**src/rtl/vga_scan_engine.sv**
```systemverilog
// 640x480 scan generator with 5x-upscaled 1-bit framebuffer fetch.
// Stage 0 counters drive fb_addr; the BRAM read is stage 1; colour and syncs are registered in stage 2.
module vga_scan_engine #(
  parameter int         H_VIS    = 640,
  parameter int         H_FP     = 16,
  parameter int         H_SYNC   = 96,
  parameter int         H_BP     = 48,
  parameter int         V_VIS    = 480,
  parameter int         V_FP     = 10,
  parameter int         V_SYNC   = 2,
  parameter int         V_BP     = 33,
  parameter logic       SYNC_POL = 1'b0,
  parameter int         SCALE    = 5,
  parameter logic [7:0] FG_COLOR = 8'hFF,
  parameter logic [7:0] BG_COLOR = 8'h00
) (
  input  logic        clk2,
  input  logic        rst,
  output logic [13:0] fb_addr,
  input  logic        fb_data,
  output logic [7:0]  color,
  output logic        h_sync,
  output logic        v_sync,
  output logic        blank,
  output logic        frame_start
);

  localparam int H_TOT = H_VIS + H_FP + H_SYNC + H_BP;
  localparam int V_TOT = V_VIS + V_FP + V_SYNC + V_BP;

  localparam logic [9:0] H_LAST     = 10'(H_TOT - 1);
  localparam logic [9:0] V_LAST     = 10'(V_TOT - 1);
  localparam logic [9:0] H_VIS_W    = 10'(H_VIS);
  localparam logic [9:0] V_VIS_W    = 10'(V_VIS);
  localparam logic [9:0] H_VIS_LAST = 10'(H_VIS - 1);
  localparam logic [9:0] V_VIS_LAST = 10'(V_VIS - 1);
  localparam logic [9:0] HS_BEG     = 10'(H_VIS + H_FP);
  localparam logic [9:0] HS_END     = 10'(H_VIS + H_FP + H_SYNC - 1);
  localparam logic [9:0] VS_BEG     = 10'(V_VIS + V_FP);
  localparam logic [9:0] VS_END     = 10'(V_VIS + V_FP + V_SYNC - 1);
  localparam logic [2:0] SUB_LAST   = 3'(SCALE - 1);

  logic [9:0] hcnt, vcnt, hcnt_n, vcnt_n;
  logic [2:0] hsub, vsub, hsub_n, vsub_n;
  logic [6:0] col, row, col_n, row_n;
  logic       h_wrap;
  logic       vis0, hs0, vs0, first0;
  logic       vis1, hs1, vs1, first1;

  // Cell counters follow the pixel counters so col/row are always hcnt/SCALE, vcnt/SCALE.
  always_comb begin
    h_wrap = (hcnt == H_LAST);
    hcnt_n = h_wrap ? 10'd0 : hcnt + 10'd1;
    vcnt_n = vcnt;
    if (h_wrap)
      vcnt_n = (vcnt == V_LAST) ? 10'd0 : vcnt + 10'd1;

    hsub_n = hsub + 3'd1;
    col_n  = col;
    if (hcnt >= H_VIS_LAST) begin
      hsub_n = 3'd0;
      col_n  = 7'd0;
    end else if (hsub == SUB_LAST) begin
      hsub_n = 3'd0;
      col_n  = col + 7'd1;
    end

    vsub_n = vsub;
    row_n  = row;
    if (h_wrap) begin
      if (vcnt >= V_VIS_LAST) begin
        vsub_n = 3'd0;
        row_n  = 7'd0;
      end else if (vsub == SUB_LAST) begin
        vsub_n = 3'd0;
        row_n  = row + 7'd1;
      end else begin
        vsub_n = vsub + 3'd1;
      end
    end
  end

  always_comb begin
    vis0   = (hcnt < H_VIS_W) && (vcnt < V_VIS_W);
    hs0    = (hcnt >= HS_BEG) && (hcnt <= HS_END);
    vs0    = (vcnt >= VS_BEG) && (vcnt <= VS_END);
    first0 = (hcnt == 10'd0) && (vcnt == 10'd0);
  end

  // row/col registers are the address itself, so fb_addr tracks stage 0 with no extra flop.
  assign fb_addr = {row, col};

  always_ff @(posedge clk2) begin
    if (!rst) begin
      hcnt        <= 10'd0;
      vcnt        <= 10'd0;
      hsub        <= 3'd0;
      vsub        <= 3'd0;
      col         <= 7'd0;
      row         <= 7'd0;
      vis1        <= 1'b0;
      hs1         <= 1'b0;
      vs1         <= 1'b0;
      first1      <= 1'b0;
      color       <= BG_COLOR;
      blank       <= 1'b1;
      h_sync      <= ~SYNC_POL;
      v_sync      <= ~SYNC_POL;
      frame_start <= 1'b0;
    end else begin
      hcnt        <= hcnt_n;
      vcnt        <= vcnt_n;
      hsub        <= hsub_n;
      vsub        <= vsub_n;
      col         <= col_n;
      row         <= row_n;
      vis1        <= vis0;
      hs1         <= hs0;
      vs1         <= vs0;
      first1      <= first0;
      color       <= (vis1 && fb_data) ? FG_COLOR : BG_COLOR;
      blank       <= ~vis1;
      h_sync      <= hs1 ? SYNC_POL : ~SYNC_POL;
      v_sync      <= vs1 ? SYNC_POL : ~SYNC_POL;
      frame_start <= first1;
    end
  end

endmodule

```
**config.mk**
```make
export PLATFORM = ihp-sg13g2
export DESIGN_NAME = vga_scan_engine
export DESIGN_NICKNAME = d
export VERILOG_FILES = /design/src/rtl/vga_scan_engine.sv
export SDC_FILE = /design/constraint.sdc
export NUM_CORES = 1
export LEC_CHECK = 0
export ABC_AREA = 1
export BUFFER_PORTS_ARGS = -buffer_cell sg13g2_buf_2
export CORE_UTILIZATION = 26
export CTS_CLUSTER_DIAMETER = 40
export DETAILED_ROUTE_END_ITERATION = 10
export SYNTH_ARGS = -nofsm -noshare
export SYNTH_HDL_FRONTEND = slang
export SYNTH_SLANG_ARGS = --single-unit
export TNS_END_PERCENT = 100
```
**constraint.sdc**
```tcl
create_clock -name clk2 -period 2.1 [get_ports clk2]
set_input_delay 0.42 -clock clk2 [delete_from_list [all_inputs] [get_ports clk2]]
set_output_delay 0.42 -clock clk2 [all_outputs]
set_load 0.01 [all_outputs]
```
==> results.ini, run 1 <==
[power]
p_leak_nw = 740
vdd_drop_max_v = 0.00299
p_per_area_nw_per_um2 = 327

[sta]
post-route-min-period_ns = 1.34
fin_worst_skew_ns = 0.00560
drv_fanout = 0
setup_viol_count_final = 0
worst_slack_ns = 0.763
period_share_pct = 63.7
fmax_mhz = 748
finalSetupTns_ns = 0
final_max_slew_viol_count = 0
relSlewSlack_pct = 91.2
whs_ns = 0.249
rsz0062_at_grt = false
hold_viol = 0
worstMarginPinSlew_ns = 0.221

[place]
place_ws_ns = 0.753
place_congestion = 0.507
dp_cells = 360
dpl.hpwl_microns = 5270
io_buffers = 28

[route]
drc_errors = 0
ant_nets = 0
firstDrtPassIters = 4
vias = 1948
vias_per_cell = 5.18
wl_per_cell_microns = 18.1
wl_microns = 6800
drtIter0Drc = 70

[global_routing]
grt_pass1_wl_microns = 11200
gr-usage-all-layers_pct = 3.51
antenna_found_initial = 0
grt_max_degree = 9
grt_pass1_vias = 1994
grt-ovfl-total = 0

[worst_hold_path]
whs_path_depth = 1
hp-class = flop to flop

[worst_setup_path]
cp-end-kind = flop
worstPathRequired_ns = 2.22
worstSetupStartpointType = flop
worstSetupPathType = flop to flop
arrival_ns = 1.45
reg2reg_depth = 8
cp_max_fo = 8

[cts]
clk_latency_ns = 0.23
holdBufCountCts = 0
cts_tree = done
h-tree-depth = 3
postCtsSetupRepairBufs = 0
ctsResizeCount = 0
cts_buffers = 9
clock_path_buffers = 2
ctsRootBufferMaster = buf_4
clk_pin_slew_ns = 0.05
cts_sinks = 49

[synthesis]
synth_top_area_share_pct = 53.5
syn_area_per_cell_sq_um = 15.4
syn_inst = 291
ys_warn_count = 1
synth_top_area_cell = dfrbpq_1
yosysSeqAreaShare_pct = 53.5
netlist_area_sq_um = 4490
ys_types = 27
synth.area.top_cells = dfrbpq_1, nor2_1, nor3_1, nand2_1, inv_1
synth-seq-cells = 49

[floorplanning]
start_util_pct = 26.7
die_h_microns = 166
core_sq_um = 16800
rows = 34
pin_count = 29
tap_cells = 0
die-area_sq_um = 27700
die_width_microns = 166

[job]
maxCapViolCount = 0

[cells_and_area]
final_cell_mix = dfrbpq_1, tiehi, nor2_1
diodes = 0
seqCellArea_sq_um = 2400
finalNonFillerCells = 376
final_nets = 374
nFillCells = 1142
multiInputGateArea_sq_um = 1820
postLayoutCoreUtil_pct = 30.8
layout-drive-gt1-share_pct = 15.2
area_delta_synth_final_pct = 15.5

[run_status]
outcome = finished clean

==> per-layer routing <==
layer / vias up / GRT usage [%] / wire length, microns / share of wire (%)
Metal4: 0 / 0 / 31 / 0.46
Metal3: 8 / 5.57 / 3070 / 45
Metal2: 839 / 8.86 / 3700 / 54
Metal1: 1101 / - / - / -
Metal5: - / 0 / 0 / 0
==> cell usage after synthesis <==
cell / count
and2_1: 2
nand3_1: 13
inv_1: 27
nand2_1: 36
xnor2_1: 3
nor2b_2: 2
inv_2: 2
dfrbpq_1: 49
and3_1: 4
buf_4: 1
nor2_2: 4
nand2b_1: 2
nor2b_1: 9
o21ai_1: 6
a21o_1: 2
nor3_2: 4
a21oi_1: 16
buf_1: 9
buf_8: 1
nor3_1: 30
and4_1: 1
xor2_1: 4
nor2_1: 45
tiehi: 1
nor4_1: 4
nand2_2: 8
nand4_1: 6
==> per-stage QoR <==
step | total power [mW] | cell area, sq um
CTS | 1.71 | 5190
detailed placement | 1.34 | 5020
global route | 1.76 | 5190
floorplan | 1.32 | 4840
finish | 1.70 | 5190
global placement | 1.34 | 5020
==> path summary, 6_finish.rpt <==
check | start | to | slack [ns]
hold reg to reg | hs1$_SDFF_PN0_ | h_sync$_SDFF_PN1_ | 0.25
hold / removal | hs1$_SDFF_PN0_ | h_sync$_SDFF_PN1_ | 0.25
setup reg to reg | hcnt[9]$_SDFF_PP0_ | row[6]$_SDFFE_PN0P_ | 0.76
setup / recovery | hcnt[9]$_SDFF_PP0_ | row[6]$_SDFFE_PN0P_ | 0.76
==> where the power goes <==
part | internal (mW) | switching (mW) | total, mW
combinational | 0.0160 | 0.0307 | 0.0468
sequential | 1.27 | 0.00535 | 1.27
clock | 0.168 | 0.208 | 0.376
total | 1.45 | 0.244 | 1.70
==> state kept, by name, summed over array words and instances, names as in the netlist <==
register     count
color            1
frame_start      1
hcnt            10
vs1              1
hsub             3
blank            1
hs1              1
col              7
first1           1
vcnt            10
v_sync           1
vsub             3
vis1             1
row              7
h_sync           1
==> worst max-delay path: stages (launching register included) <==
cell	delay (ns)
dfrbpq_1	0.24
nand2_1	0.12
nor3_2	0.13
nor2b_2	0.19
buf_1	0.22
nand2_2	0.15
nor2b_1	0.08
nor2b_1	0.04
nor2_1	0.05
==> layout make-up <==
cell class | count | share of cell area, %
clock inverters | 7 | 0.735
inverters | 29 | 3.11
flip-flops and latches | 49 | 46.3
repair buffers | 32 | 5.46
multi-input cells | 201 | 35.0
clock buffers | 9 | 2.52
tie cells | 49 | 6.86
==> logic make-up after synthesis <==
family	after synthesis	synth area share, %
AND/OR/NAND/NOR	170	33.2
other	1	0.162
flip-flops	49	53.5
AO/OA/AOI/OAI	24	5.01
XOR/XNOR	7	2.26
buffers and inverters	40	5.90
Power figures use the tool's default switching activity.
==> run 2, diff against run 1 <==
- ABC_AREA: 1 -> 0
- clock period: 2.1 -> 1.12 ns (I/O delays scaled with it)
==> run 2 against run 1 <==
  * The flow now finishes with violations (setup timing)
  * Sequential power is 90% higher
  * Maximum frequency rose by 17%
  * Via count is 4.7% higher
  * Global-route usage rose by 0.28 points
  * Clock skew fell by 0.00070 ns
  * Synthesized cell count down 9.3%
  * Combinational power grew to 2.5 times the previous value
  * Register-to-register slack lost 0.78 ns
  * Power increased by 92%
  * Design area grew 8.7%
  * Utilization rose by 2.7 points
  * Largest cell class unchanged
==> results.ini, run 2 <==
[synthesis]
yosys-top-cells-count = dfrbpq_1, nor2_1, nand2_1
ys_warn_count = 1
syn_inst = 264
synth_ff_type = dfrbpq_1
synth-seq-cells = 49
synth_top_area_share_pct = 53.3
yosysSeqAreaShare_pct = 53.3
synth_top_area_cell = dfrbpq_1
yosysMostFrequentCell = dfrbpq_1
netlist_area_sq_um = 4510
syn_area_per_cell_sq_um = 17.1
synth.area.top_cells = dfrbpq_1, nor2_1, xor2_1, nand2_1, nand4_1
ys_types = 31

[worst_setup_path]
critPathSlowestCell = dfrbpq_2
rr_endpoint = vcnt[4]$_SDFFE_PN0P_
crit_chain = nand4_1 -> buf_2 -> nor4_2 -> buf_2 -> nand4_1 -> xor2_1 -> nor2_1
worstSetupPathType = flop to flop
worstSetupStartpointType = flop
reg2reg_from = hcnt[1]$_SDFF_PP0_
reg2reg_depth = 7
cp-end-kind = flop
crit_path_start = hcnt[1]$_SDFF_PP0_
cp_max_fo = 7
cp.buffers_inverters = 2
rrSetupSlack_ns = -0.02
worstPathRequired_ns = 1.24
cp_slowest_stage_delay_ns = 0.20
path_delay_family = simple AND/OR/NAND/NOR gates
arrival_ns = 1.26

[route]
ant_nets = 0
wl_microns = 7380
vias = 2039
vias_per_cell = 5.18
dr_wl_metal4_microns = 86
dr_wl_metal3_microns = 3330
firstDrtPassIters = 4
wl_per_cell_microns = 18.7
wl_metal2_microns = 3960
drc_errors = 0
drtIter0Drc = 105

[power]
total_power_mw = 3.25
switching_power_mw = 0.498
p_sw_share_pct = 15.3
vdd_drop_max_v = 0.00697
power_frac_comb_pct = 3.6
power_frac_seq_pct = 74.0
p_leak_nw = 713
power_frac_clock_pct = 22.4
p_per_area_nw_per_um2 = 577
p_int_mw = 2.75

[cells_and_area]
layout-drive-gt1-share_pct = 17.0
final_area_sq_um = 5640
final_nets = 392
final_common_cell = tiehi
final_cell_mix = tiehi, nor2_1, dfrbpq_1
diodes = 0
finalNonFillerCells = 394
reg.largest.list = hcnt x10, vcnt x10
area_delta_synth_final_pct = 25.1
nFillCells = 1136
postLayoutCoreUtil_pct = 33.5

[cts]
cts_sinks = 49
cts_buffers = 9
ctsRootBufferMaster = buf_4
clk_latency_ns = 0.24
cts_tree = done
clk_pin_slew_ns = 0.05
holdBufCountCts = 0
clock_path_buffers = 2
h-tree-depth = 3

[global_routing]
grt_max_degree = 9
grt_pass1_wl_microns = 12300
gr-usage-all-layers_pct = 3.79
antenna_found_initial = 0
grt_pass1_vias = 2154
grt-ovfl-total = 0

[sta]
final_max_slew_viol_count = 0
post-route-min-period_ns = 1.14
setup_viol_count_final = 13
fmax_mhz = 879
whs_ns = 0.146
finalSetupTns_ns = -0.0982
relSlewSlack_pct = 90.8
worst_slack_ns = -0.0183
period_share_pct = 102
hold_viol = 0
fin_worst_skew_ns = 0.00490
drv_fanout = 0
worstMarginPinSlew_ns = 0.230
rsz0062_at_grt = true

[worst_hold_path]
whs_path_depth = 2
hold_end = color[6]$_SDFF_PN0_
hp-class = input port to flop
min_from = fb_data

[place]
place_ws_ns = -0.0578
placed_area_sq_um = 5360
place_congestion = 0.496
dp_cells = 372
io_buffers = 28
dpl.hpwl_microns = 5570

[job]
maxCapViolCount = 0

[floorplanning]
start_util_pct = 26.8
die_h_microns = 167
rows = 34
core_sq_um = 16800
die-area_sq_um = 27800
tap_cells = 0
pin_count = 29
die_width_microns = 167

[run_status]
outcome = finished, violations left
violations = setup timing

==> run 2: kinds of logic (layout without fill, tap and decap cells) <==
group	count (synthesis)	in the layout	synth area share [%]
AND/OR/NAND/NOR	131	131	26.3
multiplexers	1	1	0.403
other	1	49	0.161
XOR/XNOR	23	23	7.41
flip-flops	49	49	53.3
buffers and inverters	25	107	4.55
AO/OA/AOI/OAI	34	34	7.92
==> run 2: per-layer routing <==
layer | vias to the layer above | GRT usage, % | share of wire, %
Metal1 | 1148 | - | -
Metal2 | 872 | 9.28 | 54
Metal3 | 19 | 6.17 | 45
Metal4 | 0 | 0.0652 | 1.2
Metal5 | - | 0 | 0
==> run 2: final cells by class <==
type                    count  area, sq um  area share (%)
tie cells                  49          356            6.31
clock buffers               9          131            2.32
inverters                   7         38.1           0.676
repair buffers             84          746            13.2
multi-input cells         189         1920            34.1
clock inverters             7         38.1           0.676
flip-flops and latches     49         2410            42.7
==> run 2: power by group through the flow <==
stage               Clock (mW)  Combinational [mW]  Sequential (mW)
finish                   0.727               0.118             2.41
global route             0.831               0.136             2.40
CTS                      0.760               0.118             2.40
detailed placement           0               0.117             2.44
global placement             0               0.114             2.44
floorplan                    0              0.0726             2.44
==> run 2: timing repair <==
item                                    4_1_cts  5_1_grt
setup buffers                                 4        2
cloned                                        0        0
endpoints found under the hold margin         0        0
gates resized for setup                       5       10
endpoints found under the setup margin       29       36
pin swaps                                     6        9
==> run 2: worst max-delay path by stage <==
stage | endpoint | cells after the start | slack, ns
final | vcnt[4]$_SDFFE_PN0P_ | 7 | -0.02
after global placement | hcnt[9]$_SDFF_PP0_ | 6 | -0.05
after detailed placement | hcnt[9]$_SDFF_PP0_ | 6 | -0.06
after floorplan | row[5]$_SDFFE_PN0P_ | 7 | -0.01
after global routing | row[1]$_SDFFE_PN0P_ | 8 | -0.13
after CTS | hcnt[9]$_SDFF_PP0_ | 7 | -0.01
==> run 3, diff against run 2 <==
- CORE_MARGIN: default -> 24
- SLEW_MARGIN: default -> 10
- clock period: 1.12 -> 1.15 ns (I/O delays scaled with it)
==> run 3 against run 2 <==
  * The run still ends with setup timing unresolved
  * Register-to-register slack got worse by 0.04 ns
  * Final cell count is 1.0% lower
  * Design area increased by 0.39%
  * Non-clock buffer count shrank 4
  * Sequential power decreased by 3%
  * Global-route usage shrank 0.46 points
  * Critical endpoint is now hcnt[9]$_SDFF_PP0_
  * Die area grew 16%
  * Flip-flop and latch count stayed put
  * Largest power group unchanged
  * Power down 2.9%
  * Combinational power barely moved
  * Clock power is 4.0% lower
  * Critical path depth up 2
==> results.ini, run 3 (same netlist as run 2, synthesis figures left out) <==
[worst_setup_path]
arrival_ns = 1.33
worstSetupPathType = flop to flop
rrSetupSlack_ns = -0.06
cp_max_fo = 3
worstPathRequired_ns = 1.26
reg2reg_depth = 9
cp-end-kind = flop
worstSetupStartpointType = flop

[route]
top_layer_used = Metal4
drc_errors = 0
firstDrtPassIters = 4
wl_microns = 7760
vias = 2080
ant_nets = 0
wl_metal2_microns = 4010
vias_per_cell = 5.33
drtIter0Drc = 76
dr_wl_metal3_microns = 3570
wl_per_cell_microns = 19.9
dr_wl_metal4_microns = 181

[sta]
whs_ns = 0.151
worstMarginPinSlew_ns = 0.237
setup_viol_count_final = 14
relSlewSlack_pct = 90.5
drv_fanout = 0
fin_worst_skew_ns = 0.00480
final_max_slew_viol_count = 0
finalSetupTns_ns = -0.368
hold_viol = 0
period_share_pct = 105
rsz0062_at_grt = true
worst_slack_ns = -0.0626
fmax_mhz = 825
post-route-min-period_ns = 1.21

[cts]
clk_pin_slew_ns = 0.05
h-tree-depth = 3
cts_sinks = 49
clock_path_buffers = 2
holdBufCountCts = 0
ctsRootBufferMaster = buf_4
clk_latency_ns = 0.24
cts_buffers = 9
cts_tree = done

[place]
dp_cells = 366
dpl.hpwl_microns = 5710
io_buffers = 28
place_congestion = 0.510

[power]
p_leak_nw = 721
vdd_drop_max_v = 0.00854
p_per_area_nw_per_um2 = 558
total_power_mw = 3.16

[cells_and_area]
area_delta_synth_final_pct = 25.6
layout-drive-gt1-share_pct = 18.5
diodes = 0
final_common_cell = tiehi
reg.largest.list = hcnt x10, vcnt x10
postLayoutCoreUtil_pct = 33.5
finalNonFillerCells = 390
final_cell_mix = tiehi, dfrbpq_1, nor2_1
final_nets = 388
nFillCells = 1126

[global_routing]
grt_max_degree = 9
grt_pass1_wl_microns = 12400
grt_pass1_vias = 2093
grt-ovfl-total = 0
antenna_found_initial = 0
gr-usage-all-layers_pct = 3.33

[floorplanning]
tap_cells = 0
core_sq_um = 16900
start_util_pct = 26.7
die-area_sq_um = 32300
rows = 34
pin_count = 29
die_width_microns = 180
die_h_microns = 180

[worst_hold_path]
whs_path_depth = 2
hp-class = input port to flop

[run_status]
outcome = finished, violations left
violations = setup timing

[job]
maxCapViolCount = 0

==> run 3: path summary, 6_finish.rpt <==
path,to,startpoint
max,hcnt[9]$_SDFF_PP0_,hcnt[3]$_SDFF_PP0_
min,color[6]$_SDFF_PN0_,fb_data
max reg2reg,hcnt[9]$_SDFF_PP0_,hcnt[3]$_SDFF_PP0_
min reg2reg,blank$_SDFF_PN1_,vis1$_SDFF_PN0_
==> run 3: report_power, final <==
group | total [mW] | internal [mW] | switching (mW)
logic | 0.116 | 0.0447 | 0.0715
registers | 2.34 | 2.32 | 0.0166
clock network | 0.698 | 0.307 | 0.391
==> run 3: repair_timing <==
item | CTS | global route
setup endpoints to repair | 24 | 38
gates resized for setup | 15 | 14
pin swaps | 24 | 12
setup buffers | 3 | 5
==> run 3: layout make-up <==
class,instances,area [sq um],share of cell area [%]
Clock buffer,9,131,2.31
Clock inverter,7,38.1,0.673
Inverter,7,38.1,0.673
Multi-Input combinational cell,189,1950,34.5
Sequential cell,49,2400,42.5
Tie cell,49,356,6.28
Timing Repair Buffer,80,742,13.1
==> run 3: layer usage <==
| metal | vias to the layer above | track usage, % |
|---|---|---|
| Metal5 | - | 0 |
| Metal4 | 0 | 0.0568 |
| Metal3 | 43 | 5.54 |
| Metal2 | 894 | 8.00 |
| Metal1 | 1143 | - |
==> run 3: stage by stage <==
step / worst slack, ns / cell area [sq um]
floorplan: 0.00851 / 4860
detailed placement: -0.0789 / 5290
global placement: -0.0586 / 5290
global route: -0.170 / 5660
finish: -0.0626 / 5660
CTS: -0.0821 / 5540
==> run 3: worst max-delay path: stages (launching register included) <==
cell and delay (ns):
dfrbpq_1 0.19, nand4_1 0.11, buf_2 0.10, buf_2 0.09
buf_8 0.07, nor2_2 0.08, nand4_1 0.16, buf_1 0.11
nor3_1 0.11, nor4_2 0.07
